This run uses the ASAP7 PDK with modified .lib files. The gates' delay, capacitance and power values were changed, so the results differ from those of the original ASAP7. The other PDK files (.lef, .gds, wire RC) are unchanged.

===== src/rtl/stopwatch_pkg.sv =====
// Shared definitions for the stopwatch time-keeping core.
// Holds the FSM state encoding, the BCD digit width, the per-field limits,
// and a helper that converts a small binary constant to two-digit BCD.
package stopwatch_pkg;

   localparam logic [1:0] ST_IDLE  = 2'd0;
   localparam logic [1:0] ST_RUN   = 2'd1;
   localparam logic [1:0] ST_PAUSE = 2'd2;

   localparam int DIGIT_W = 4;

   localparam logic [7:0] CEN_LAST = 8'h99;
   localparam logic [7:0] SEC_LAST = 8'h59;

   // Converts a 0..99 constant to packed BCD {tens,units}.
   function automatic logic [7:0] to_bcd(input int unsigned v);
      logic [3:0] tens;
      logic [3:0] units;
      tens  = 4'((v / 10) % 10);
      units = 4'(v % 10);
      return {tens, units};
   endfunction

endpackage


===== src/rtl/bcd_pair_counter.sv =====
// Two-digit packed-BCD counter that wraps to 00 after reaching LAST.
// Ports:
//   clk    - system clock
//   reset  - synchronous active-high reset (value -> 00)
//   clr    - synchronous clear (value -> 00), takes priority over inc
//   inc    - count one step this clock
//   value  - packed BCD {tens,units}
//   carry  - high when this step wraps the counter (inc & value == LAST)
module bcd_pair_counter
   import stopwatch_pkg::*;
#(
   parameter logic [7:0] LAST = 8'h99
) (
   input  logic       clk,
   input  logic       reset,
   input  logic       clr,
   input  logic       inc,
   output logic [7:0] value,
   output logic       carry
);

   logic [DIGIT_W-1:0] lo_q, lo_d;
   logic [DIGIT_W-1:0] hi_q, hi_d;

   assign value = {hi_q, lo_q};
   assign carry = inc & (value == LAST);

   always_comb begin
      lo_d = lo_q;
      hi_d = hi_q;
      if (clr) begin
         lo_d = '0;
         hi_d = '0;
      end else if (inc) begin
         if (value == LAST) begin
            lo_d = '0;
            hi_d = '0;
         end else if (lo_q == 4'd9) begin
            lo_d = '0;
            hi_d = hi_q + 4'd1;
         end else begin
            lo_d = lo_q + 4'd1;
         end
      end
   end

   always_ff @(posedge clk) begin
      if (reset) begin
         lo_q <= '0;
         hi_q <= '0;
      end else begin
         lo_q <= lo_d;
         hi_q <= hi_d;
      end
   end

endmodule


===== src/rtl/stopwatch_bcd_counter.sv =====
// Stopwatch time-keeping core: accumulates MM:SS.CC in packed BCD from the
// centisecond strobe under start/stop/clear control.
// Optional feature macro: LAP_HOLD_EN (lap capture/hold of the displayed time).
// Ports:
//   clk        - system clock
//   reset      - synchronous active-high reset
//   tick_cen   - one-clk centisecond strobe
//   start_stop - one-clk pulse, toggles run/pause
//   clear      - one-clk pulse, zeroes the time and stops
//   cen_bcd    - centiseconds, packed BCD 00..99
//   sec_bcd    - seconds, packed BCD 00..59
//   min_bcd    - minutes, packed BCD 00..MAX_MIN
//   running    - high while in RUN
//   wrap       - one-clk pulse on MAX_MIN:59.99 -> 00:00.00
//   lap        - (LAP_HOLD_EN) one-clk pulse, toggles the held display in RUN
//   lap_active - (LAP_HOLD_EN) high while outputs show the held time
//
// state    | meaning
// ---------+-------------------------------------------
// ST_IDLE  | time is zero, counter stopped
// ST_RUN   | counting centisecond ticks
// ST_PAUSE | time held (may be nonzero), counter stopped
module stopwatch_bcd_counter
   import stopwatch_pkg::*;
#(
   parameter int MAX_MIN       = 59,
   parameter int START_RUNNING = 0
) (
   input  logic       clk,
   input  logic       reset,
   input  logic       tick_cen,
   input  logic       start_stop,
   input  logic       clear,
   output logic [7:0] cen_bcd,
   output logic [7:0] sec_bcd,
   output logic [7:0] min_bcd,
   output logic       running,
   output logic       wrap
`ifdef LAP_HOLD_EN
   ,
   input  logic       lap,
   output logic       lap_active
`endif
);

   localparam logic [1:0] ST_RESET = (START_RUNNING != 0) ? ST_RUN : ST_IDLE;
   localparam logic [7:0] MIN_LAST = to_bcd(MAX_MIN);

   logic [1:0] state_q, state_d;
   logic       wrap_q;
   logic       cen_inc, sec_inc, min_inc, min_carry;
   logic [7:0] cen_live, sec_live, min_live;

   // Clear wins over a coincident tick, so the counters never see both.
   assign cen_inc = (state_q == ST_RUN) & tick_cen & ~clear;

   bcd_pair_counter #(.LAST(CEN_LAST)) u_cen (
      .clk(clk), .reset(reset), .clr(clear), .inc(cen_inc),
      .value(cen_live), .carry(sec_inc)
   );

   bcd_pair_counter #(.LAST(SEC_LAST)) u_sec (
      .clk(clk), .reset(reset), .clr(clear), .inc(sec_inc),
      .value(sec_live), .carry(min_inc)
   );

   bcd_pair_counter #(.LAST(MIN_LAST)) u_min (
      .clk(clk), .reset(reset), .clr(clear), .inc(min_inc),
      .value(min_live), .carry(min_carry)
   );

   always_comb begin
      state_d = state_q;
      if (clear) begin
         state_d = ST_IDLE;
      end else if (start_stop) begin
         state_d = (state_q == ST_RUN) ? ST_PAUSE : ST_RUN;
      end
   end

   always_ff @(posedge clk) begin
      if (reset) begin
         state_q <= ST_RESET;
         wrap_q  <= 1'b0;
      end else begin
         state_q <= state_d;
         wrap_q  <= min_carry;
      end
   end

   assign running = (state_q == ST_RUN);
   assign wrap    = wrap_q;

`ifdef LAP_HOLD_EN
   logic       lap_active_q, lap_active_d;
   logic [7:0] hold_cen_q, hold_sec_q, hold_min_q;
   logic       capture;

   // Capture only when opening a lap; the closing lap just releases the hold.
   assign capture = ~clear & ~start_stop & lap & (state_q == ST_RUN) & ~lap_active_q;

   always_comb begin
      lap_active_d = lap_active_q;
      if (clear || start_stop) begin
         lap_active_d = 1'b0;
      end else if (lap && (state_q == ST_RUN)) begin
         lap_active_d = ~lap_active_q;
      end
   end

   always_ff @(posedge clk) begin
      if (reset) begin
         lap_active_q <= 1'b0;
         hold_cen_q   <= 8'h00;
         hold_sec_q   <= 8'h00;
         hold_min_q   <= 8'h00;
      end else begin
         lap_active_q <= lap_active_d;
         if (capture) begin
            hold_cen_q <= cen_live;
            hold_sec_q <= sec_live;
            hold_min_q <= min_live;
         end
      end
   end

   assign lap_active = lap_active_q;
   assign cen_bcd    = lap_active_q ? hold_cen_q : cen_live;
   assign sec_bcd    = lap_active_q ? hold_sec_q : sec_live;
   assign min_bcd    = lap_active_q ? hold_min_q : min_live;
`else
   assign cen_bcd = cen_live;
   assign sec_bcd = sec_live;
   assign min_bcd = min_live;
`endif

endmodule

===== config.mk =====
export PLATFORM = asap7
export DESIGN_NAME = stopwatch_bcd_counter
export DESIGN_NICKNAME = d
export VERILOG_FILES = /design/src/rtl/stopwatch_pkg.sv /design/src/rtl/bcd_pair_counter.sv /design/src/rtl/stopwatch_bcd_counter.sv
export SDC_FILE = /design/constraint.sdc
export NUM_CORES = 1
export LEC_CHECK = 0
export BUFFER_PORTS_ARGS = -buffer_cell BUFx2_ASAP7_75t_R
export CAP_MARGIN = 20
export CORE_ASPECT_RATIO = 1.4
export CORE_MARGIN = 1
export CORE_UTILIZATION = 41
export CORNER = TC
export CTS_CLUSTER_DIAMETER = 40
export DETAILED_ROUTE_END_ITERATION = 16
export PLACE_DENSITY = 0.59
export SYNTH_ARGS = -nofsm -noshare
export SYNTH_HDL_FRONTEND = slang
export SYNTH_SLANG_ARGS = --single-unit
export TC_NLDM_LIB_FILES = /design/modified/asap7sc7p5t_AO_RVT_TT_nldm_211120.lib /design/modified/asap7sc7p5t_INVBUF_RVT_TT_nldm_220122.lib /design/modified/asap7sc7p5t_OA_RVT_TT_nldm_211120.lib /design/modified/asap7sc7p5t_SIMPLE_RVT_TT_nldm_211120.lib /design/modified/asap7sc7p5t_SEQ_RVT_TT_nldm_220123.lib

===== constraint.sdc =====
# times in ps, capacitances in fF
create_clock -name clk -period 985 [get_ports clk]
set_input_delay 49.25 -clock clk [delete_from_list [all_inputs] [get_ports clk]]
set_output_delay 49.25 -clock clk [all_outputs]
set_load 1 [all_outputs]

===== asap7_excerpts/config.mk =====
# Some lines of asap7/config.mk
# The design's config.mk overrides what is set with ?=.
export DONT_USE_CELLS          = *x1p*_ASAP7* *xp*_ASAP7*
export DONT_USE_CELLS          += SDF* ICG*
export IO_PLACER_H             ?= M4
export IO_PLACER_V             ?= M5
export PLACE_DENSITY ?= 0.60
export MIN_ROUTING_LAYER       ?= M2
export MIN_CLK_ROUTING_LAYER   ?= M4
export MAX_ROUTING_LAYER       ?= M7

===== asap7_excerpts/tech.lef =====
# Some lines of asap7/lef/asap7_tech_1x_201209.lef
LAYER M1
  TYPE ROUTING ;
  DIRECTION VERTICAL ;
  PITCH 0.036 ;
  WIDTH 0.018 ;
END M1
LAYER M2
  TYPE ROUTING ;
  DIRECTION HORIZONTAL ;
  WIDTH 0.018 ;
  PITCH 0.045 0.036 ;
END M2
LAYER M3
  TYPE ROUTING ;
  DIRECTION VERTICAL ;
  PITCH 0.036 ;
  WIDTH 0.018 ;
END M3
LAYER M4
  TYPE ROUTING ;
  DIRECTION HORIZONTAL ;
  PITCH 0.048 ;
  WIDTH 0.024 ;
END M4
LAYER M5
  TYPE ROUTING ;
  DIRECTION VERTICAL ;
  PITCH 0.048 ;
  WIDTH 0.024 ;
END M5
LAYER M6
  TYPE ROUTING ;
  DIRECTION HORIZONTAL ;
  PITCH 0.064 ;
  WIDTH 0.032 ;
END M6
LAYER M7
  TYPE ROUTING ;
  DIRECTION VERTICAL ;
  PITCH 0.064 ;
  WIDTH 0.032 ;
  TYPE ROUTING ;
  DIRECTION VERTICAL ;
END M7
# Some lines of asap7/lef/asap7sc7p5t_28_R_1x_220121a.lef
SITE asap7sc7p5t
  CLASS CORE ;
  SIZE 0.054 BY 0.270 ;
END asap7sc7p5t

===== asap7_excerpts/setRC.tcl =====
# Some lines of asap7/setRC.tcl
# Resistance in kohm and capacitance in fF, per um of wire. Final timing uses extracted values instead.
set_layer_rc -layer M2 -resistance 4.62311E-02 -capacitance 1.84542E-01
set_layer_rc -layer M3 -resistance 3.63251E-02 -capacitance 1.53955E-01
set_layer_rc -layer M4 -resistance 2.03083E-02 -capacitance 1.89434E-01
set_layer_rc -layer M5 -resistance 1.93005E-02 -capacitance 1.71593E-01
set_layer_rc -layer M6 -resistance 1.18619E-02 -capacitance 1.76146E-01
set_layer_rc -layer M7 -resistance 1.25311E-02 -capacitance 1.47030E-01
set_wire_rc -signal -resistance 3.23151E-02 -capacitance 1.73323E-01
set_wire_rc -clock -resistance 5.13971E-02 -capacitance 1.44549E-01

===== asap7_excerpts/modified/cells.lib =====
/* modified .lib: these are not the original PDK's values */
/* An excerpt, not the whole library; the values are the modified ones that the flow read. Cells:
   for some kinds of gate, the type with the most total area after synthesis of run 1. Some cells of
   the worst setup path after synthesis of run 1 are included. Delay tables are given for some arcs
   of that path, cut to the rows and columns near its slews and loads. The other tables are samples,
   cut to their first index points. All files have the units and conditions of the first. Everything
   else is left out. */
/* /design/modified/asap7sc7p5t_AO_RVT_TT_nldm_211120.lib (modified) */
library (asap7sc7p5t_AO_RVT_TT_nldm_211120) {
  delay_model : table_lookup;
  capacitive_load_unit (1,ff);
  leakage_power_unit : "1pW";
  time_unit : "1ps";
  voltage_unit : "1V";
  nom_voltage : 0.7;
  lu_table_template (delay_template_7x7_x1) {
    variable_1 : input_net_transition;
    variable_2 : total_output_net_capacitance;
  }
  power_lut_template (power_template_7x7_x1) {
    variable_1 : input_transition_time;
    variable_2 : total_output_net_capacitance;
  }
  cell (AO21x1_ASAP7_75t_R) {
    area : 0.08748;
    leakage_power () {
      value : 162.586;
    }
    pin (Y) {
      direction : output;
      function : "(A1 * A2) + (B)";
      timing () {
        related_pin : "A1";
        timing_sense : positive_unate;
        timing_type : combinational;
        cell_rise (delay_template_7x7_x1) {
          index_1 ("5, 10");
          index_2 ("0.72, 1.44, 2.88");
          values ( \
            "19.6893, 23.5539, 30.5761", \
            "20.9976, 24.8603, 31.8761" \
          );
        }
      }
      internal_power () {
        related_pin : "B";
        when : "(!A1 * !A2)";
        rise_power (power_template_7x7_x1) {
          index_1 ("5, 10, 20");
          index_2 ("0.72, 1.44, 2.88");
          values ( \
            "0.0818683, 0.0851521, 0.0878405", \
            "0.0784987, 0.081597, 0.0843842", \
            "0.0751972, 0.0778084, 0.0813256" \
          );
        }
      }
    }
    pin (A1) {
      direction : input;
      capacitance : 0.650549;
      rise_capacitance : 0.650549;
      fall_capacitance : 0.64055;
    }
    pin (A2) {
      direction : input;
      capacitance : 0.666923;
      rise_capacitance : 0.666923;
      fall_capacitance : 0.666444;
    }
    pin (B) {
      direction : input;
      capacitance : 0.667762;
      rise_capacitance : 0.660477;
      fall_capacitance : 0.667762;
    }
  }
}
/* /design/modified/asap7sc7p5t_INVBUF_RVT_TT_nldm_220122.lib (modified) */
library (asap7sc7p5t_INVBUF_RVT_TT_nldm_211120) {
  lu_table_template (delay_template_7x7_x1) {
    variable_1 : input_net_transition;
    variable_2 : total_output_net_capacitance;
  }
  cell (BUFx6f_ASAP7_75t_R) {
    area : 0.1458;
    leakage_power () {
      value : 495.219;
    }
    pin (Y) {
      direction : output;
      function : "A";
      timing () {
        related_pin : "A";
        timing_sense : positive_unate;
        timing_type : combinational;
        cell_rise (delay_template_7x7_x1) {
          index_1 ("5, 10");
          index_2 ("2.88, 5.76, 11.52");
          values ( \
            "18.0673, 21.0458, 26.2764", \
            "20.1965, 23.1688, 28.4068" \
          );
        }
      }
    }
    pin (A) {
      direction : input;
      capacitance : 1.0465;
      rise_capacitance : 1.04547;
      fall_capacitance : 1.0465;
    }
  }
  cell (INVx1_ASAP7_75t_R) {
    area : 0.04374;
    leakage_power () {
      value : 56.2747;
    }
    pin (Y) {
      direction : output;
      function : "!A";
    }
    pin (A) {
      direction : input;
      capacitance : 0.545537;
      rise_capacitance : 0.545537;
      fall_capacitance : 0.545289;
    }
  }
  cell (INVx5_ASAP7_75t_R) {
    area : 0.10206;
    pin (Y) {
      direction : output;
      function : "!A";
      timing () {
        related_pin : "A";
        timing_sense : negative_unate;
        timing_type : combinational;
        cell_fall (delay_template_7x7_x1) {
          index_1 ("20, 40, 80, 160");
          index_2 ("2.88, 5.76");
          values ( \
            "14.6685, 19.4048", \
            "19.1153, 25.7445", \
            "24.6921, 33.8039", \
            "31.7444, 44.4019" \
          );
        }
      }
    }
    pin (A) {
      direction : input;
      capacitance : 2.55859;
      rise_capacitance : 2.55812;
      fall_capacitance : 2.55859;
    }
  }
}
/* /design/modified/asap7sc7p5t_OA_RVT_TT_nldm_211120.lib (modified) */
library (asap7sc7p5t_OA_RVT_TT_nldm_211120) {
  lu_table_template (delay_template_7x7_x1) {
    variable_1 : input_net_transition;
    variable_2 : total_output_net_capacitance;
  }
  cell (OA21x2_ASAP7_75t_R) {
    area : 0.10206;
    leakage_power () {
      value : 234.725;
    }
    pin (Y) {
      direction : output;
      function : "(A1 * B) + (A2 * B)";
    }
    pin (A1) {
      direction : input;
      capacitance : 0.637887;
      rise_capacitance : 0.629217;
      fall_capacitance : 0.637887;
    }
    pin (A2) {
      direction : input;
      capacitance : 0.672625;
      rise_capacitance : 0.671513;
      fall_capacitance : 0.672625;
    }
    pin (B) {
      direction : input;
      capacitance : 0.658552;
      rise_capacitance : 0.658552;
      fall_capacitance : 0.649878;
    }
  }
  cell (OAI21x1_ASAP7_75t_R) {
    area : 0.11664;
    pin (Y) {
      direction : output;
      function : "(!A1 * !A2) + (!B)";
      timing () {
        related_pin : "A2";
        timing_sense : negative_unate;
        timing_type : combinational;
        cell_rise (delay_template_7x7_x1) {
          index_1 ("20, 40");
          index_2 ("0.72, 1.44");
          values ( \
            "26.1929, 31.8361", \
            "32.8762, 39.612" \
          );
        }
      }
    }
    pin (A1) {
      direction : input;
      capacitance : 1.27926;
      rise_capacitance : 1.27926;
      fall_capacitance : 1.26161;
    }
    pin (A2) {
      direction : input;
      capacitance : 1.09537;
      rise_capacitance : 1.09537;
      fall_capacitance : 1.09529;
    }
    pin (B) {
      direction : input;
      capacitance : 1.43829;
      rise_capacitance : 1.43583;
      fall_capacitance : 1.43829;
    }
  }
}
/* /design/modified/asap7sc7p5t_SIMPLE_RVT_TT_nldm_211120.lib (modified) */
library (asap7sc7p5t_SIMPLE_RVT_TT_nldm_211120) {
  lu_table_template (delay_template_7x7_x1) {
    variable_1 : input_net_transition;
    variable_2 : total_output_net_capacitance;
  }
  power_lut_template (power_template_7x7_x1) {
    variable_1 : input_transition_time;
    variable_2 : total_output_net_capacitance;
  }
  cell (AND5x2_ASAP7_75t_R) {
    area : 0.2916;
    leakage_power () {
      value : 116.454;
    }
    pin (Y) {
      direction : output;
      function : "(A * B * C * D * E)";
      timing () {
        related_pin : "A";
        timing_sense : positive_unate;
        timing_type : combinational;
        cell_rise (delay_template_7x7_x1) {
          index_1 ("5, 10, 20");
          index_2 ("5.76, 11.52, 23.04");
          values ( \
            "55.9124, 73.9004, 106.508", \
            "57.3914, 75.3701, 107.92", \
            "60.8713, 78.8472, 111.398" \
          );
        }
      }
    }
    pin (A) {
      direction : input;
      capacitance : 1.17695;
      rise_capacitance : 1.17004;
      fall_capacitance : 1.17695;
    }
    pin (B) {
      direction : input;
      capacitance : 1.11979;
      rise_capacitance : 1.11979;
      fall_capacitance : 1.0795;
    }
    pin (C) {
      direction : input;
      capacitance : 1.15383;
      rise_capacitance : 1.15383;
      fall_capacitance : 1.11276;
    }
    pin (D) {
      direction : input;
      capacitance : 1.11819;
      rise_capacitance : 1.11819;
      fall_capacitance : 1.06988;
    }
    pin (E) {
      direction : input;
      capacitance : 1.10322;
      rise_capacitance : 1.10322;
      fall_capacitance : 1.05681;
    }
  }
  cell (NAND2x1_ASAP7_75t_R) {
    area : 0.08748;
    leakage_power () {
      value : 66.6019;
    }
    pin (Y) {
      direction : output;
      function : "(!A) + (!B)";
      timing () {
        related_pin : "A";
        timing_sense : negative_unate;
        timing_type : combinational;
        cell_rise (delay_template_7x7_x1) {
          index_1 ("5, 10");
          index_2 ("0.72, 1.44, 2.88");
          values ( \
            "14.8393, 19.0781, 27.3456", \
            "17.2923, 21.6702, 29.9102" \
          );
        }
      }
    }
    pin (A) {
      direction : input;
      capacitance : 1.0793;
      rise_capacitance : 1.0793;
      fall_capacitance : 1.03983;
    }
    pin (B) {
      direction : input;
      capacitance : 1.07946;
      rise_capacitance : 1.07784;
      fall_capacitance : 1.07946;
    }
  }
  cell (NOR2x1_ASAP7_75t_R) {
    area : 0.08748;
    leakage_power () {
      value : 86.1659;
    }
    pin (Y) {
      direction : output;
      function : "(!A * !B)";
      timing () {
        related_pin : "A";
        timing_sense : negative_unate;
        timing_type : combinational;
        cell_rise (delay_template_7x7_x1) {
          index_1 ("5, 10, 20");
          index_2 ("0.72, 1.44");
          values ( \
            "15.8584, 20.6524", \
            "18.4276, 23.2594", \
            "22.5068, 27.8833" \
          );
        }
      }
    }
    pin (A) {
      direction : input;
      capacitance : 0.901224;
      rise_capacitance : 0.867369;
      fall_capacitance : 0.901224;
    }
    pin (B) {
      direction : input;
      capacitance : 0.915462;
      rise_capacitance : 0.915462;
      fall_capacitance : 0.913239;
    }
  }
  cell (OR3x1_ASAP7_75t_R) {
    area : 0.08748;
    leakage_power () {
      value : 81.9928;
    }
    pin (Y) {
      direction : output;
      function : "(A) + (B) + (C)";
      internal_power () {
        related_pin : "C";
        rise_power (power_template_7x7_x1) {
          index_1 ("5, 10, 20");
          index_2 ("0.72, 1.44, 2.88");
          values ( \
            "0.061823, 0.0644096, 0.0666413", \
            "0.0595436, 0.0620821, 0.0647187", \
            "0.057171, 0.059156, 0.0613252" \
          );
        }
      }
    }
    pin (A) {
      direction : input;
      capacitance : 0.496868;
      rise_capacitance : 0.496868;
      fall_capacitance : 0.495106;
    }
    pin (B) {
      direction : input;
      capacitance : 0.464572;
      rise_capacitance : 0.455064;
      fall_capacitance : 0.464572;
    }
    pin (C) {
      direction : input;
      capacitance : 0.464812;
      rise_capacitance : 0.454417;
      fall_capacitance : 0.464812;
    }
  }
  cell (OR5x1_ASAP7_75t_R) {
    area : 0.11664;
    pin (Y) {
      direction : output;
      function : "(A) + (B) + (C) + (D) + (E)";
      timing () {
        related_pin : "D";
        timing_sense : positive_unate;
        timing_type : combinational;
        cell_fall (delay_template_7x7_x1) {
          index_1 ("20, 40");
          index_2 ("1.44, 2.88");
          values ( \
            "51.3251, 58.4585", \
            "54.8164, 61.9287" \
          );
        }
      }
    }
    pin (A) {
      direction : input;
      capacitance : 0.433995;
      rise_capacitance : 0.433995;
      fall_capacitance : 0.432849;
    }
    pin (B) {
      direction : input;
      capacitance : 0.39452;
      rise_capacitance : 0.384851;
      fall_capacitance : 0.39452;
    }
    pin (C) {
      direction : input;
      capacitance : 0.393125;
      rise_capacitance : 0.383179;
      fall_capacitance : 0.393125;
    }
    pin (D) {
      direction : input;
      capacitance : 0.393654;
      rise_capacitance : 0.383914;
      fall_capacitance : 0.393654;
    }
    pin (E) {
      direction : input;
      capacitance : 0.424993;
      rise_capacitance : 0.414548;
      fall_capacitance : 0.424993;
    }
  }
  cell (XNOR2x2_ASAP7_75t_R) {
    area : 0.16038;
    leakage_power () {
      value : 354.805;
    }
    pin (Y) {
      direction : output;
      function : "(A * B) + (!A * !B)";
      timing () {
        related_pin : "A";
        timing_sense : positive_unate;
        timing_type : combinational;
        when : "B";
        cell_rise (delay_template_7x7_x1) {
          index_1 ("5, 10, 20");
          index_2 ("1.44, 2.88, 5.76");
          values ( \
            "29.4942, 34.4718, 43.0199", \
            "31.0493, 36.0262, 44.576", \
            "34.0773, 39.0377, 47.5556" \
          );
        }
      }
    }
    pin (A) {
      direction : input;
      capacitance : 0.885116;
      rise_capacitance : 0.881238;
      fall_capacitance : 0.885116;
    }
    pin (B) {
      direction : input;
      capacitance : 0.855717;
      rise_capacitance : 0.855717;
      fall_capacitance : 0.760551;
    }
  }
}
/* /design/modified/asap7sc7p5t_SEQ_RVT_TT_nldm_220123.lib (modified) */
library (asap7sc7p5t_SEQ_RVT_TT_nldm_220123) {
  lu_table_template (delay_template_7x7) {
    variable_1 : input_net_transition;
    variable_2 : total_output_net_capacitance;
  }
  power_lut_template (passive_power_template_7x1) {
    variable_1 : input_transition_time;
  }
  cell (DFFHQNx1_ASAP7_75t_R) {
    area : 0.2916;
    leakage_power () {
      value : 312.442;
    }
    pin (QN) {
      direction : output;
      function : "IQN";
      timing () {
        related_pin : "CLK";
        timing_sense : non_unate;
        timing_type : rising_edge;
        cell_rise (delay_template_7x7) {
          index_1 ("5, 10");
          index_2 ("5.76, 11.52");
          values ( \
            "77.3826, 102.435", \
            "79.2176, 104.271" \
          );
        }
      }
    }
    pin (CLK) {
      direction : input;
      capacitance : 0.479483;
      rise_capacitance : 0.479212;
      fall_capacitance : 0.479483;
      internal_power () {
        when : "(!D * !QN)";
        fall_power (passive_power_template_7x1) {
          index_1 ("5, 10, 20");
          values ( \
            "0.447593, 0.444916, 0.440315" \
          );
        }
      }
    }
    pin (D) {
      direction : input;
      capacitance : 0.56441;
      rise_capacitance : 0.56441;
      fall_capacitance : 0.561263;
    }
    ff (IQN,IQNN) {
      clocked_on : "CLK";
      next_state : "!D";
    }
  }
}

(results with the modified .lib)
### Word-level counts from Yosys, hierarchy flattened

Index checks and enable logic that the tools add are counted.

| operators by class | value |
|---|---|
| reductions and logical operators | 7 |
| bitwise operators | 6 |
| eq/ne operators | 7 |
| mux-type cells | 13 |
| add/subtract/negate cells | 6 |

Operators by type and width:

| cell | number |
|---|---|
| $mux 4 | 12 |
| $add 4x1->4 const B | 6 |
| $eq 8x7->1 const B | 2 |
| $eq 4x4->1 const B | 3 |
| $eq 8x8->1 const B | 1 |
| $reduce_and 2->1 | 3 |
| $reduce_bool 2->1 | 3 |
| $and 1x1->1 | 5 |
| $eq 2x1->1 const B | 1 |
| $mux 2 | 1 |
| $reduce_or 2->1 | 1 |
| $not 1->1 | 1 |

| word-level totals | value |
|---|---|
| output and inout bits | 26 |
| register bits | 27 |

### Depth between registers and ports, before layout

Gate-level depths: netlist of run 1.

| depth | value |
|---|---|
| depth after elaboration | 6 |
| mapped depth | 7 |
| depth with buffers taken out | 5 |

### Cells and area by module

Synthesis of run 1 repeated with hierarchy kept, for this count alone.

| unflattened totals | value |
|---|---|
| cells, all modules | 171 |
| area, all modules | 21.753 µm² |

By module, submodules not included:

| module | cells an instance | area each (µm²) | sequential area each (µm²) | instances |
|---|---|---|---|---|
| bcd_pair_counter at u_min ... | 50 | 6.255 | 2.333 | 2 |
| bcd_pair_counter at u_cen | 55 | 7.319 | 2.333 | 1 |
| stopwatch_bcd_counter | 16 | 1.925 | 0.875 | 1 |

### Worst setup path after synthesis of run 1

Ideal clock, no wire load.

| timing | value |
|---|---|
| path type | reg2reg |
| start point | register u_cen.lo_q[2] |
| end point | register u_min.lo_q[2] |
| stages on the path, launching flop included | 6 |
| setup time | 22.4 ps |
| data arrival time | 306.9 ps |
| path slack | 655.7 ps |
| period minus slack after synthesis | 329.3 ps |
| required time | 962.6 ps |
| path through | DFFHQNx1 INVx5 OR5x1 OR5x1 OAI21x1 OA211x2 |

| between the ends | value |
|---|---|
| longest elaborated chain between the ends | 3 |

RTL lines:

| item | RTL line | text |
|---|---|---|
| from (decl) | bcd_pair_counter.sv:22 | `logic [DIGIT_W-1:0] lo_q, lo_d;` |
| from (signal assigned) | bcd_pair_counter.sv:52 | `lo_q <= lo_d;` |
| $eq 8x8->1 | bcd_pair_counter.sv:26 | `assign carry = inc & (value == LAST);` |
| $and 1x1->1 (2 in a row) | bcd_pair_counter.sv:26 |  |
| to (signal assigned) | bcd_pair_counter.sv:52 |  |
| to (decl) | bcd_pair_counter.sv:22 |  |

Every way passes these cells.
A chain may end at the register's enable or synchronous reset.

### Final worst setup path of run 1

| timing | value |
|---|---|
| start point | register state_q[1] |
| end point | register u_sec.hi_q[0] |

| between the ends | value |
|---|---|
| longest elaborated chain between the ends | 5 |

RTL lines:

| item | RTL line | text |
|---|---|---|
| from (decl) | stopwatch_bcd_counter.sv:49 | `logic [1:0] state_q, state_d;` |
| from (signal assigned) | stopwatch_bcd_counter.sv:86 | `state_q <= state_d;` |
| $eq 2x1->1 | stopwatch_bcd_counter.sv:55 | `assign cen_inc = (state_q == ST_RUN) & tick_cen & ~clear;` |
| $and 1x1->1 (2 in a row) | stopwatch_bcd_counter.sv:55 |  |
| $and 1x1->1 | bcd_pair_counter.sv:26 |  |
| $reduce_and 2->1 (no line) | -- |  |
| to (signal assigned) | bcd_pair_counter.sv:53 | `hi_q <= hi_d;` |
| to (decl) | bcd_pair_counter.sv:23 | `logic [DIGIT_W-1:0] hi_q, hi_d;` |

Every way passes these cells.

### Use of the excerpt's cells after synthesis of run 1

Cells by type:

| cell | number | total area (µm²) |
|---|---|---|
| DFFHQNx1 | 27 | 7.873 |
| AO21x1 | 13 | 1.137 |
| OR3x1 | 13 | 1.137 |
| NAND2x1 | 12 | 1.050 |
| OR5x1 | 9 | 1.050 |
| BUFx6f | 7 | 1.021 |
| OA21x2 | 9 | 0.919 |
| AND5x2 | 3 | 0.875 |
| INVx1 | 17 | 0.744 |
| OAI21x1 | 6 | 0.700 |
| NOR2x1 | 4 | 0.350 |
| INVx5 | 3 | 0.306 |
| XNOR2x2 | 1 | 0.160 |
| types not in the excerpt (21) | 67 | 6.678 |
| total | 191 | 23.999 |

### Slew, load and delay along the worst setup path after synthesis of run 1

Ideal clock, no wire load.

| start of the path | value |
|---|---|
| path type | reg2reg |
| launch clock arrival | 0.0 ps |

Arcs:

| cell | pins | transitions | slew at the input (ps) | load (fF) | arc delay (ps) | arrival at the output (ps) |
|---|---|---|---|---|---|---|
| DFFHQNx1 | CLK->QN | rise->rise | 0.0 | 6.82 | 80.1 | 80.1 |
| INVx5 | A->Y | rise->fall | 73.7 | 3.61 | 26.0 | 106.2 |
| OR5x1 | D->Y | fall->fall | 30.8 | 1.78 | 54.9 | 161.1 |
| OR5x1 | C->Y | fall->fall | 23.6 | 3.24 | 58.9 | 220.0 |
| OAI21x1 | A2->Y | fall->rise | 33.2 | 0.45 | 28.3 | 248.3 |
| OA211x2 | B->Y | rise->rise | 35.3 | 0.56 | 58.6 | 306.9 |

| at the end point | value |
|---|---|
| data arrival time | 306.9 ps |
| required time | 962.6 ps |
| path slack | 655.7 ps |

(results with the modified .lib)
==> results of run 1 <==
==> worst min path at each step <==
stage | slack, ps | end | depth (start not counted)
final | 26 | wrap | 3
after global routing | 24 | wrap | 3
after CTS | 26 | wrap | 3
after detailed placement | 85 | wrap | 1
after global placement | 82 | wrap | 1
after floorplan | 74 | wrap | 2
==> power by group through the flow <==
stage / logic, µW / registers, µW / clock network [µW]
floorplan: 1.24 / 26.4 / 0
global placement: 1.76 / 26.4 / 0
detailed placement: 1.79 / 26.4 / 0
CTS: 1.80 / 25.2 / 12.9
global route: 1.89 / 25.3 / 13.8
finish: 1.79 / 25.2 / 12.6
==> registers in the layout (all words and copies together), names as in the netlist <==
register    flops
u_cen.hi_q      4
state_q         2
u_cen.lo_q      4
u_min.lo_q      4
u_sec.hi_q      4
u_min.hi_q      4
wrap            1
u_sec.lo_q      4
==> cell type report <==
type	instances	area share (%)
clock buffer	4	1.19
tap	66	7.13
timing repair buffer	30	8.10
sequential	27	29.2
multi-input combinational	119	47.2
inverter	33	7.24
==> cell families after synthesis <==
family / Yosys count / synth area share, %
xor gates and xnor gates: 1 / 0.668
DFF: 27 / 32.8
AOI/OAI and AO/OA: 39 / 17.0
buffers and inverters: 45 / 14.2
and+or+nand+nor: 79 / 35.4
==> layout by cell type (no fill, tap or decap), types with 4 or more instances in the layout <==
master     n
AND2x2     6
AND3x1     9
AND5x1     4
AO21x1    13
AOI21x1    7
BUFx2     33
DFFHQNx1  27
INVx1     17
INVx2      8
NAND2x1   12
NOR2x1     4
OA21x2     9
OAI21x1    6
OR3x1     13
OR4x1     10
OR5x1      9
==> worst register-to-register path, stage by stage (launching register included) <==
cell,delay [ps]
DFFHQNx1,80
INVx1,25
OR5x1,76
OR5x1,87
OA21x2,80
NOR3x2,27
==> stage by stage <==
stage,area (µm²),instances
detailed placement,26.7,275
floorplan,24.0,191
finish,27.0,279
CTS,27.0,279
global route,27.0,279
global placement,26.7,275
==> metal layers <==
metal,vias to the layer above,GRT usage [%],part of all wire (%)
M1,716,-,-
M2,943,12.9,37
M3,83,13.5,52
M4,19,2.01,6.9
M5,0,2.05,3.2
M6,0,0,0
M7,-,0,0
==> results by group, run 1 <==
Synthesis
  • Synth Register Bits: 27
  • Synth Net Count: 196
  • Count leader, synth: DFFHQNx1
  • Top FF cell, synth: DFFHQNx1
  • Post-synthesis sequential area ratio: roughly a third
  • Synth area leaders: DFFHQNx1 (33%), AO21x1 (4.7%), OR3x1 (4.7%)
  • Yosys warnings: 1
  • Cell taking the most area after synthesis: DFFHQNx1
  • Yosys top cell area share: about a third
  • Area of the mapped netlist: ~24 µm²
  • Post-Syn Area per Cell: between 0.1 and 0.15 µm²
  • Post-synth ARST share: 0%
  • Commonest cells in the netlist: DFFHQNx1 (27), INVx1 (17), AO21x1 (13), OR3x1 (13), NAND2x1 (12)
  • Gate Count Post-Synth: ~190
  • Yosys cell types: 34

Floorplanning
  • Die Y: approximately 11 µm
  • Die X: about 8.5 µm
  • Initial Util: between 40% and 50%
  • Die footprint: 93.6 µm²
  • Core ar.: between 50 and 60 µm²
  • # IOs: 31
  • Cell row count: 33

Hold path
  • Worst Hold Class: input port to flip-flop
  • Min-delay src: reset

STA
  • FMAX: ~2500 MHz
  • Final hold vios: 0
  • Worst-case clock skew: 6.65 ps
  • Final setup viols: 0
  • Final worst-path cycle share: roughly two fifths
  • Final Critical Period: about 390 ps
  • Worst setup margin: between 500 and 600 ps
  • Max Slew Vio Count: 0
  • Final hold slack: 26.3 ps
  • Worst slew margin: between 20% and 30%
  • Setup TNS: 0 ps
  • RSZ-0062 raised after global routing: false
  • Tightest Pin Transition: 243 ps

Global route
  • Pin count of the biggest net entering global routing: 19
  • Vias in the first global route: 1,747
  • Overall global routing resource usage: ~6.3%
  • First-pass GRT wire length: about 760 µm
  • GRT overflow: 0

Setup path
  • Reg2reg setup slack: a little under 600 ps
  • CP bufs+invs: 1
  • Startpoint types: flip-flop
  • CP delay by family, top: simple AND/OR/NAND/NOR gates
  • Worst Setup End Kind: flip-flop
  • CP Max Fanout: 14
  • CP Cell Sequence: INVx1 > OR5x1 > OR5x1 > OA21x2 > NOR3x2
  • Max incr delay on CP: roughly 86 ps
  • Top cell by count, worst path: OR5x1
  • Reg-to-reg startpoint: state_q[1]
  • CP required: 1031 ps
  • R2R depth: 5
  • Crit path to: u_sec.hi_q[0]
  • Worst setup startpoint: state_q[1]
  • FF-to-FF End: u_sec.hi_q[0]
  • Cell count along the critical path: 5
  • CP max-delay cell: OR5x1
  • WS Path Type: flip-flop to flip-flop
  • WP data arrival: roughly 440 ps

Clock tree
  • CTS resizes: 0
  • TritonCTS Sinks: 27
  • Clock latency on the worst-skew pair: between 60 and 70 ps
  • Total CTS buffers: 3
  • Maximum root-to-sink buffer count: 2
  • H-tree lvl count: 1
  • CTS tree: built
  • Clock Pin Slew Worst Setup and Hold Paths: about 56 ps
  • Clock Root Buffer: BUFx2
  • Post-CTS Setup Bufs: 0
  • CTS Hold Buffers Added: 0

Layout
  • Sequential Area: slightly below 8 µm²
  • Final core utilization: a little under half
  • Area Overhead vs Synth: 12.5%
  • ANT cells: 0
  • Layout cell share with drive strength beyond 1: between 30% and 40%
  • Nets@finish: 219
  • Fillers: between 300 and 400
  • Area occupied by multi-input gates: 12.7 µm²

Power and ir drop
  • Peak supply drop: 0.409 mV
  • Power share of the clock group: 31.8%
  • Psw: roughly 11 µW
  • Post-layout power: roughly 40 µW
  • Internal power: roughly 29 µW
  • Seq pwr share: 63.7%
  • Sw frac: between 20 and 30%
  • Combinational share of power: under 10%
  • Cell Pwr Density: ~1500 nW/µm²
  • Leakage: 0.0287 µW

Detailed routing
  • M2 Routed Length: approximately 170 µm
  • Vias/cell: roughly 6.3
  • Pre-Repair DR Iteration Count: 2
  • Routed wl M4: ~32 µm
  • Drt wl/cell: between 1.5 and 2 µm
  • Via count: 1,761
  • Final WL: ~470 µm
  • Drt first-iter violations: 19
  • M3 routed WL: ~240 µm
  • Drt drc: 0
  • Final ANT Viol Nets: 0

Placed design
  • HPWL after detailed placement: 365 µm
  • I/O Buffers: 30
  • Pre-CTS WS: around 610 ps
  • Routability cong.: ~0.54

Status
  • Outcome: completed

Job
  • Max-cap violations: 0
Note: power is estimated with default switching activity, not from simulation.
==> inputs of run 2 (changes only) <==
Clock period 985 ps to 400 ps, I/O delays scaled along.
(results with the modified .lib)
==> run 2 against run 1 <==
Effect of this change: clock-buffer cell count unchanged; clock skew shrank 1.1 ps; largest cell class unchanged; flip-flop and latch count is the same; fmax grew 5.5%; global-route usage up 0.096 points; sequential power is 150% higher; cell area is 1.9% higher.
==> results by group, run 2 (synthesis results as in run 1) <==
Status
  • Outcome: completed (unchanged)

Detailed routing
  • M2 Routed Length: 176 µm (was 173 µm)
  • Final ANT Viol Nets: 0 (unchanged)
  • M3 routed WL: 242 µm (was 243 µm)
  • Routed wl M4: 31 µm (was 32 µm)
  • Drt wl/cell: 1.65 µm (was 1.67 µm)
  • Drt drc: 0 (unchanged)
  • Vias/cell: 6.38 (was 6.31)
  • Drt first-iter violations: 40 (was 19)
  • Final WL: 469 µm (was 465 µm)
  • Pre-Repair DR Iteration Count: 2 (unchanged)
  • Via count: 1,817 (was 1,761)

Hold path
  • Min-delay src: tick_cen (was reset)
  • Hold Crit Depth: 3 (unchanged)
  • Worst Hold Class: input port to flip-flop (unchanged)
  • Hold endpoint: u_cen.lo_q[0] (was wrap)

Power and ir drop
  • Leakage: 0.0299 µW (was 0.0287 µW)
  • Sw frac: 27.8% (was 27.7%)
  • Psw: 27.2 µW (was 11.0 µW)
  • Combinational share of power: 4.7% (was 4.5%)
  • Cell Pwr Density: 3560 nW/µm² (was 1470 nW/µm²)
  • Seq pwr share: 63.4% (was 63.7%)
  • Peak supply drop: 1.07 mV (was 0.409 mV)
  • Power share of the clock group: 31.9% (was 31.8%)
  • Internal power: 70.7 µW (was 28.6 µW)

Layout
  • Fillers: 321 (was 310)
  • ANT cells: 0 (unchanged)
  • Nets@finish: 225 (was 219)
  • Post-Layout Inst Area: 27.5 µm² (was 27.0 µm²)
  • Most common cell after layout, fill and taps aside: BUFx2 (unchanged)
  • Layout cell share with drive strength beyond 1: 38.8% (was 37.1%)
  • Area Overhead vs Synth: 14.6% (was 12.5%)
  • Final core utilization: 48.0% (was 47.1%)
  • Commonest non-fill, non-tap cells in the layout: BUFx2 (34), DFFHQNx1 (27), INVx1 (17) (was BUFx2 (33), DFFHQNx1 (27), INVx1 (17))

Floorplanning
  • Die Y: 11.1 µm (unchanged)
  • # IOs: 31 (unchanged)
  • Initial Util: 41.9% (unchanged)
  • Core ar.: 57.3 µm² (unchanged)
  • Die footprint: 93.6 µm² (unchanged)
  • Die X: 8.47 µm (unchanged)
  • Cell row count: 33 (unchanged)

Setup path
  • FF-to-FF End: u_sec.hi_q[0] (unchanged)
  • CP max-delay cell: OR5x1 (unchanged)
  • CP required: 447 ps (was 1031 ps)
  • CP Cell Sequence: INVx1 > OR5x1 > OR5x1 > OA21x2 > NOR3x2 (unchanged)
  • Cell count along the critical path: 5 (unchanged)
  • WS Path Type: flip-flop to flip-flop (unchanged)
  • Reg2reg setup slack: 28 ps (was 592 ps)
  • Startpoint types: flip-flop (unchanged)
  • Top cell by count, worst path: OR5x1 (unchanged)
  • WP data arrival: 419 ps (was 439 ps)
  • CP bufs+invs: 1 (unchanged)
  • Max incr delay on CP: 82 ps (was 86 ps)
  • Worst Setup End Kind: flip-flop (unchanged)
  • CP delay by family, top: simple AND/OR/NAND/NOR gates (unchanged)
  • R2R depth: 5 (unchanged)
  • Reg-to-reg startpoint: state_q[1] (unchanged)
  • CP Max Fanout: 10 (was 14)

Global route
  • GRT overflow: 0 (unchanged)
  • First-pass GRT wire length: 767 µm (was 755 µm)
  • Vias in the first global route: 1,800 (was 1,747)
  • Overall global routing resource usage: 6.40% (was 6.30%)
  • Pin count of the biggest net entering global routing: 15 (was 19)

STA
  • Worst slew margin: 52.6% (was 24.1%)
  • Worst-case clock skew: 5.54 ps (was 6.65 ps)
  • Final setup viols: 0 (unchanged)
  • Final Critical Period: 372 ps (was 393 ps)
  • RSZ-0062 raised after global routing: false (unchanged)
  • Setup TNS: 0 ps (unchanged)
  • Final hold vios: 0 (unchanged)
  • Tightest Pin Transition: 152 ps (was 243 ps)
  • Max Slew Vio Count: 0 (unchanged)
  • FMAX: 2690 MHz (was 2550 MHz)
  • Final worst-path cycle share: 93.1% (was 39.9%)

Clock tree
  • CTS Hold Buffers Added: 1 (was 0)
  • CTS tree: built (unchanged)
  • Clock Root Buffer: BUFx2 (unchanged)
  • Maximum root-to-sink buffer count: 2 (unchanged)
  • CTS resizes: 0 (unchanged)
  • TritonCTS Sinks: 27 (unchanged)
  • Total CTS buffers: 3 (unchanged)
  • Post-CTS Setup Bufs: 0 (unchanged)
  • Clock latency on the worst-skew pair: 63 ps (was 64 ps)
  • H-tree lvl count: 1 (unchanged)
  • Clock Pin Slew Worst Setup and Hold Paths: 56 ps (about the same)

Job
  • Max-cap violations: 0 (unchanged)

Placed design
  • I/O Buffers: 30 (unchanged)
  • HPWL after detailed placement: 373 µm (was 365 µm)
  • Area after DPL: 27.1 µm² (was 26.7 µm²)
  • Routability cong.: 0.519 (was 0.539)
## run 2: cell types whose count changed in the layout (fill, tap and decap cells not counted), sizes merged
cell	delta
BUF	+6
## run 2: cell type report
cell class / count / area [µm²] / share of cell area (%)
clock buffers: 4 / 0.321 / 1.17
inverters: 33 / 1.95 / 7.10
multi-input cells: 119 / 12.7 / 46.3
flip-flops and latches: 27 / 7.87 / 28.6
well taps: 66 / 1.92 / 7.00
repair buffers: 36 / 2.70 / 9.81
## run 2: layer usage
layer / share of wire [%] / global-route usage (%) / up-vias
M2: 38 / 13.2 / 988
M4: 6.6 / 1.83 / 19
M5: 3.8 / 2.42 / 0
M1: - / - / 728
M6: 0 / 0 / 0
M7: 0 / 0 / -
M3: 52 / 13.6 / 82
## run 2: power by group through the flow
| stage | combinational (µW) | clock, µW | sequential (µW) |
|---|---|---|---|
| after global placement | 4.47 | 0 | 65.0 |
| final | 4.58 | 31.2 | 62.1 |
| after detailed placement | 4.51 | 0 | 65.0 |
| after global routing | 4.90 | 34.5 | 62.2 |
| after CTS | 4.63 | 32.2 | 62.2 |
| after floorplan | 3.02 | 0 | 65.0 |
## run 2: worst max path at each step
stage                          endpoint          start  slack, ps
after detailed placement  u_sec.hi_q[0]     state_q[1]         45
after CTS                 u_sec.hi_q[0]     state_q[1]         29
after floorplan           u_min.lo_q[2]  u_cen.lo_q[2]         71
after global routing      u_sec.hi_q[0]     state_q[1]         15
final                     u_sec.hi_q[0]     state_q[1]         28
after global placement    u_min.lo_q[3]     state_q[1]         49
## run 2: worst register-to-register path, stage by stage (launching register included)
cell,delay (ps)
DFFHQNx1,79
INVx1,25
OR5x1,60
OR5x1,82
OA21x2,82
NOR3x2,27
## run 2: through the flow
| step | instances | power [µW] | setup slack (ps) | hold slack (ps) |
|---|---|---|---|---|
| floorplan | 191 | 68.0 | 70.7 | 44.8 |
| global placement | 280 | 69.5 | 49.2 | 76.5 |
| detailed placement | 280 | 69.5 | 45.0 | 78.1 |
| CTS | 285 | 99.0 | 29.5 | 2.71 |
| global route | 285 | 102 | 15.1 | 1.64 |
| finish | 285 | 98.0 | 27.8 | 4.37 |
==> inputs of run 3 (changes only) <==
Settings changed: CORE_UTILIZATION 41 to 45, PLACE_DENSITY 0.59 to 0.63.
(results with the modified .lib)
==> run 3 against run 2 <==
Effect of this change: clock-buffer cell count down 1; core utilization up 5.5 points; critical path type unchanged; global-route usage up 0.36 points; worst setup slack better by 14 ps; final cell count down 1.4%; flip-flop and latch count unchanged; clock power about the same.
==> results by group, run 3 (synthesis results as in run 1) <==
Status
  • Outcome: completed (unchanged)

Detailed routing
  • Final WL: 463 µm (was 469 µm)
  • Pre-Repair DR Iteration Count: 3 (was 2)
  • Drt drc: 0 (unchanged)
  • Final ANT Viol Nets: 0 (unchanged)
  • Via count: 1,765 (was 1,817)
  • Drt first-iter violations: 22 (was 40)
  • Vias/cell: 6.28 (was 6.38)
  • Drt wl/cell: 1.65 µm (about the same)

Hold path
  • Hold Crit Depth: 3 (unchanged)
  • Hold endpoint: u_cen.lo_q[0] (unchanged)
  • Min-delay src: tick_cen (unchanged)
  • Worst Hold Class: input port to flip-flop (unchanged)

Global route
  • GRT overflow: 0 (unchanged)
  • Vias in the first global route: 1,778 (was 1,800)
  • First-pass GRT wire length: 768 µm (was 767 µm)
  • Overall global routing resource usage: 6.76% (was 6.40%)
  • Pin count of the biggest net entering global routing: 16 (was 15)

Floorplanning
  • Die footprint: 86.9 µm² (was 93.6 µm²)
  • # IOs: 31 (unchanged)
  • Cell row count: 31 (was 33)
  • Die X: 8.17 µm (was 8.47 µm)
  • Core ar.: 51.1 µm² (was 57.3 µm²)
  • Die Y: 10.6 µm (was 11.1 µm)
  • Initial Util: 47.0% (was 41.9%)

Setup path
  • Worst Setup End Kind: flip-flop (unchanged)
  • CP Max Fanout: 10 (unchanged)
  • FF-to-FF End: u_sec.hi_q[0] (unchanged)
  • WS Path Type: flip-flop to flip-flop (unchanged)
  • Startpoint types: flip-flop (unchanged)
  • CP required: 449 ps (was 447 ps)
  • Reg2reg setup slack: 42 ps (was 28 ps)
  • WP data arrival: 408 ps (was 419 ps)
  • R2R depth: 5 (unchanged)
  • Reg-to-reg startpoint: state_q[1] (unchanged)

Power and ir drop
  • Cell Pwr Density: 3590 nW/µm² (was 3560 nW/µm²)
  • Post-layout power: 98.2 µW (was 98.0 µW)
  • Leakage: 0.0299 µW (about the same)
  • Peak supply drop: 0.978 mV (was 1.07 mV)

Clock tree
  • Clock Pin Slew Worst Setup and Hold Paths: 60 ps (was 56 ps)
  • Clock Root Buffer: BUFx2 (unchanged)
  • Clock latency on the worst-skew pair: 65 ps (was 63 ps)
  • H-tree lvl count: 1 (unchanged)
  • CTS Hold Buffers Added: 1 (unchanged)
  • CTS tree: built (unchanged)
  • CTS resizes: 0 (unchanged)
  • TritonCTS Sinks: 27 (unchanged)
  • Post-CTS Setup Bufs: 0 (unchanged)
  • Total CTS buffers: 3 (unchanged)
  • Maximum root-to-sink buffer count: 2 (unchanged)

Layout
  • Area Overhead vs Synth: 14.0% (was 14.6%)
  • Commonest non-fill, non-tap cells in the layout: BUFx2 (34), DFFHQNx1 (27), INVx1 (17) (unchanged)
  • Fillers: 314 (was 321)
  • Layout cell share with drive strength beyond 1: 38.8% (unchanged)
  • ANT cells: 0 (unchanged)
  • Most common cell after layout, fill and taps aside: BUFx2 (unchanged)
  • Nets@finish: 225 (unchanged)

STA
  • FMAX: 2790 MHz (was 2690 MHz)
  • Final hold vios: 0 (unchanged)
  • Setup TNS: 0 ps (unchanged)
  • Worst slew margin: 62.1% (was 52.6%)
  • RSZ-0062 raised after global routing: false (unchanged)
  • Final Critical Period: 358 ps (was 372 ps)
  • Final worst-path cycle share: 89.6% (was 93.1%)
  • Final setup viols: 0 (unchanged)
  • Worst-case clock skew: 6.11 ps (was 5.54 ps)
  • Tightest Pin Transition: 121 ps (was 152 ps)
  • Max Slew Vio Count: 0 (unchanged)
  • Worst setup margin: 41.6 ps (was 27.8 ps)

Placed design
  • HPWL after detailed placement: 365 µm (was 373 µm)
  • I/O Buffers: 30 (unchanged)
  • Routability cong.: 0.520 (was 0.519)
  • Pre-CTS WS: 52.0 ps (was 45.0 ps)

Job
  • Max-cap violations: 0 (unchanged)
run 3: changes by cell type in the layout (fill, tap and decap cells not counted), sizes merged:
cell and delta:
INV +1, BUF -1
run 3: final cells by class:
type	count	area, µm²	share of cell area [%]
Sequential cell	27	7.87	28.8
Clock buffer	3	0.219	0.800
Tap cell	62	1.81	6.61
Clock inverter	1	0.0729	0.267
Inverter	33	1.95	7.14
Timing Repair Buffer	36	2.70	9.86
Multi-Input combinational cell	119	12.7	46.5
run 3: per-stage QoR:
| stage | area (µm²) | utilization [%] | cells | hold WS (ps) |
|---|---|---|---|---|
| after detailed placement | 27.0 | 52.8 | 276 | 74.0 |
| after global routing | 27.4 | 53.6 | 281 | 0.998 |
| after global placement | 27.0 | 52.8 | 276 | 74.4 |
| after CTS | 27.4 | 53.6 | 281 | 3.06 |
| after floorplan | 24.0 | - | 191 | 44.8 |
| final | 27.4 | 53.6 | 281 | 3.21 |
run 3: worst max path at each step:
stage	startpoint	endpoint	slack, ps	cells after the start
3_3_place_gp	u_sec.lo_q[1]	u_min.lo_q[2]	58	5
5_1_grt	state_q[1]	u_min.lo_q[2]	29	6
6_report	state_q[1]	u_sec.hi_q[0]	42	5
3_5_place_dp	state_q[1]	u_min.lo_q[2]	52	6
4_1_cts	state_q[1]	u_min.lo_q[2]	41	6
2_1_floorplan	u_cen.lo_q[2]	u_min.lo_q[2]	71	5
run 3: routing by layer:
metal | global-route usage [%] | wire (µm)
M2 | 13.4 | 175
M5 | 2.50 | 20
M4 | 1.80 | 25
M6 | 0 | 0
M3 | 15.0 | 243
M7 | 0 | 0
run 3: where the power goes:
part	total, µW	switching (µW)	internal, µW	leakage, µW
logic	4.61	3.36	1.23	0.0215
clock network	31.4	25.6	5.76	0.000332
registers	62.2	0.210	62.0	0.00803
run 3: critical path: stages (launching register included):
cell and delay (ps):
DFFHQNx1 81, INVx1 26, OR5x1 48, OR5x1 79
OA21x2 81, NOR3x2 27
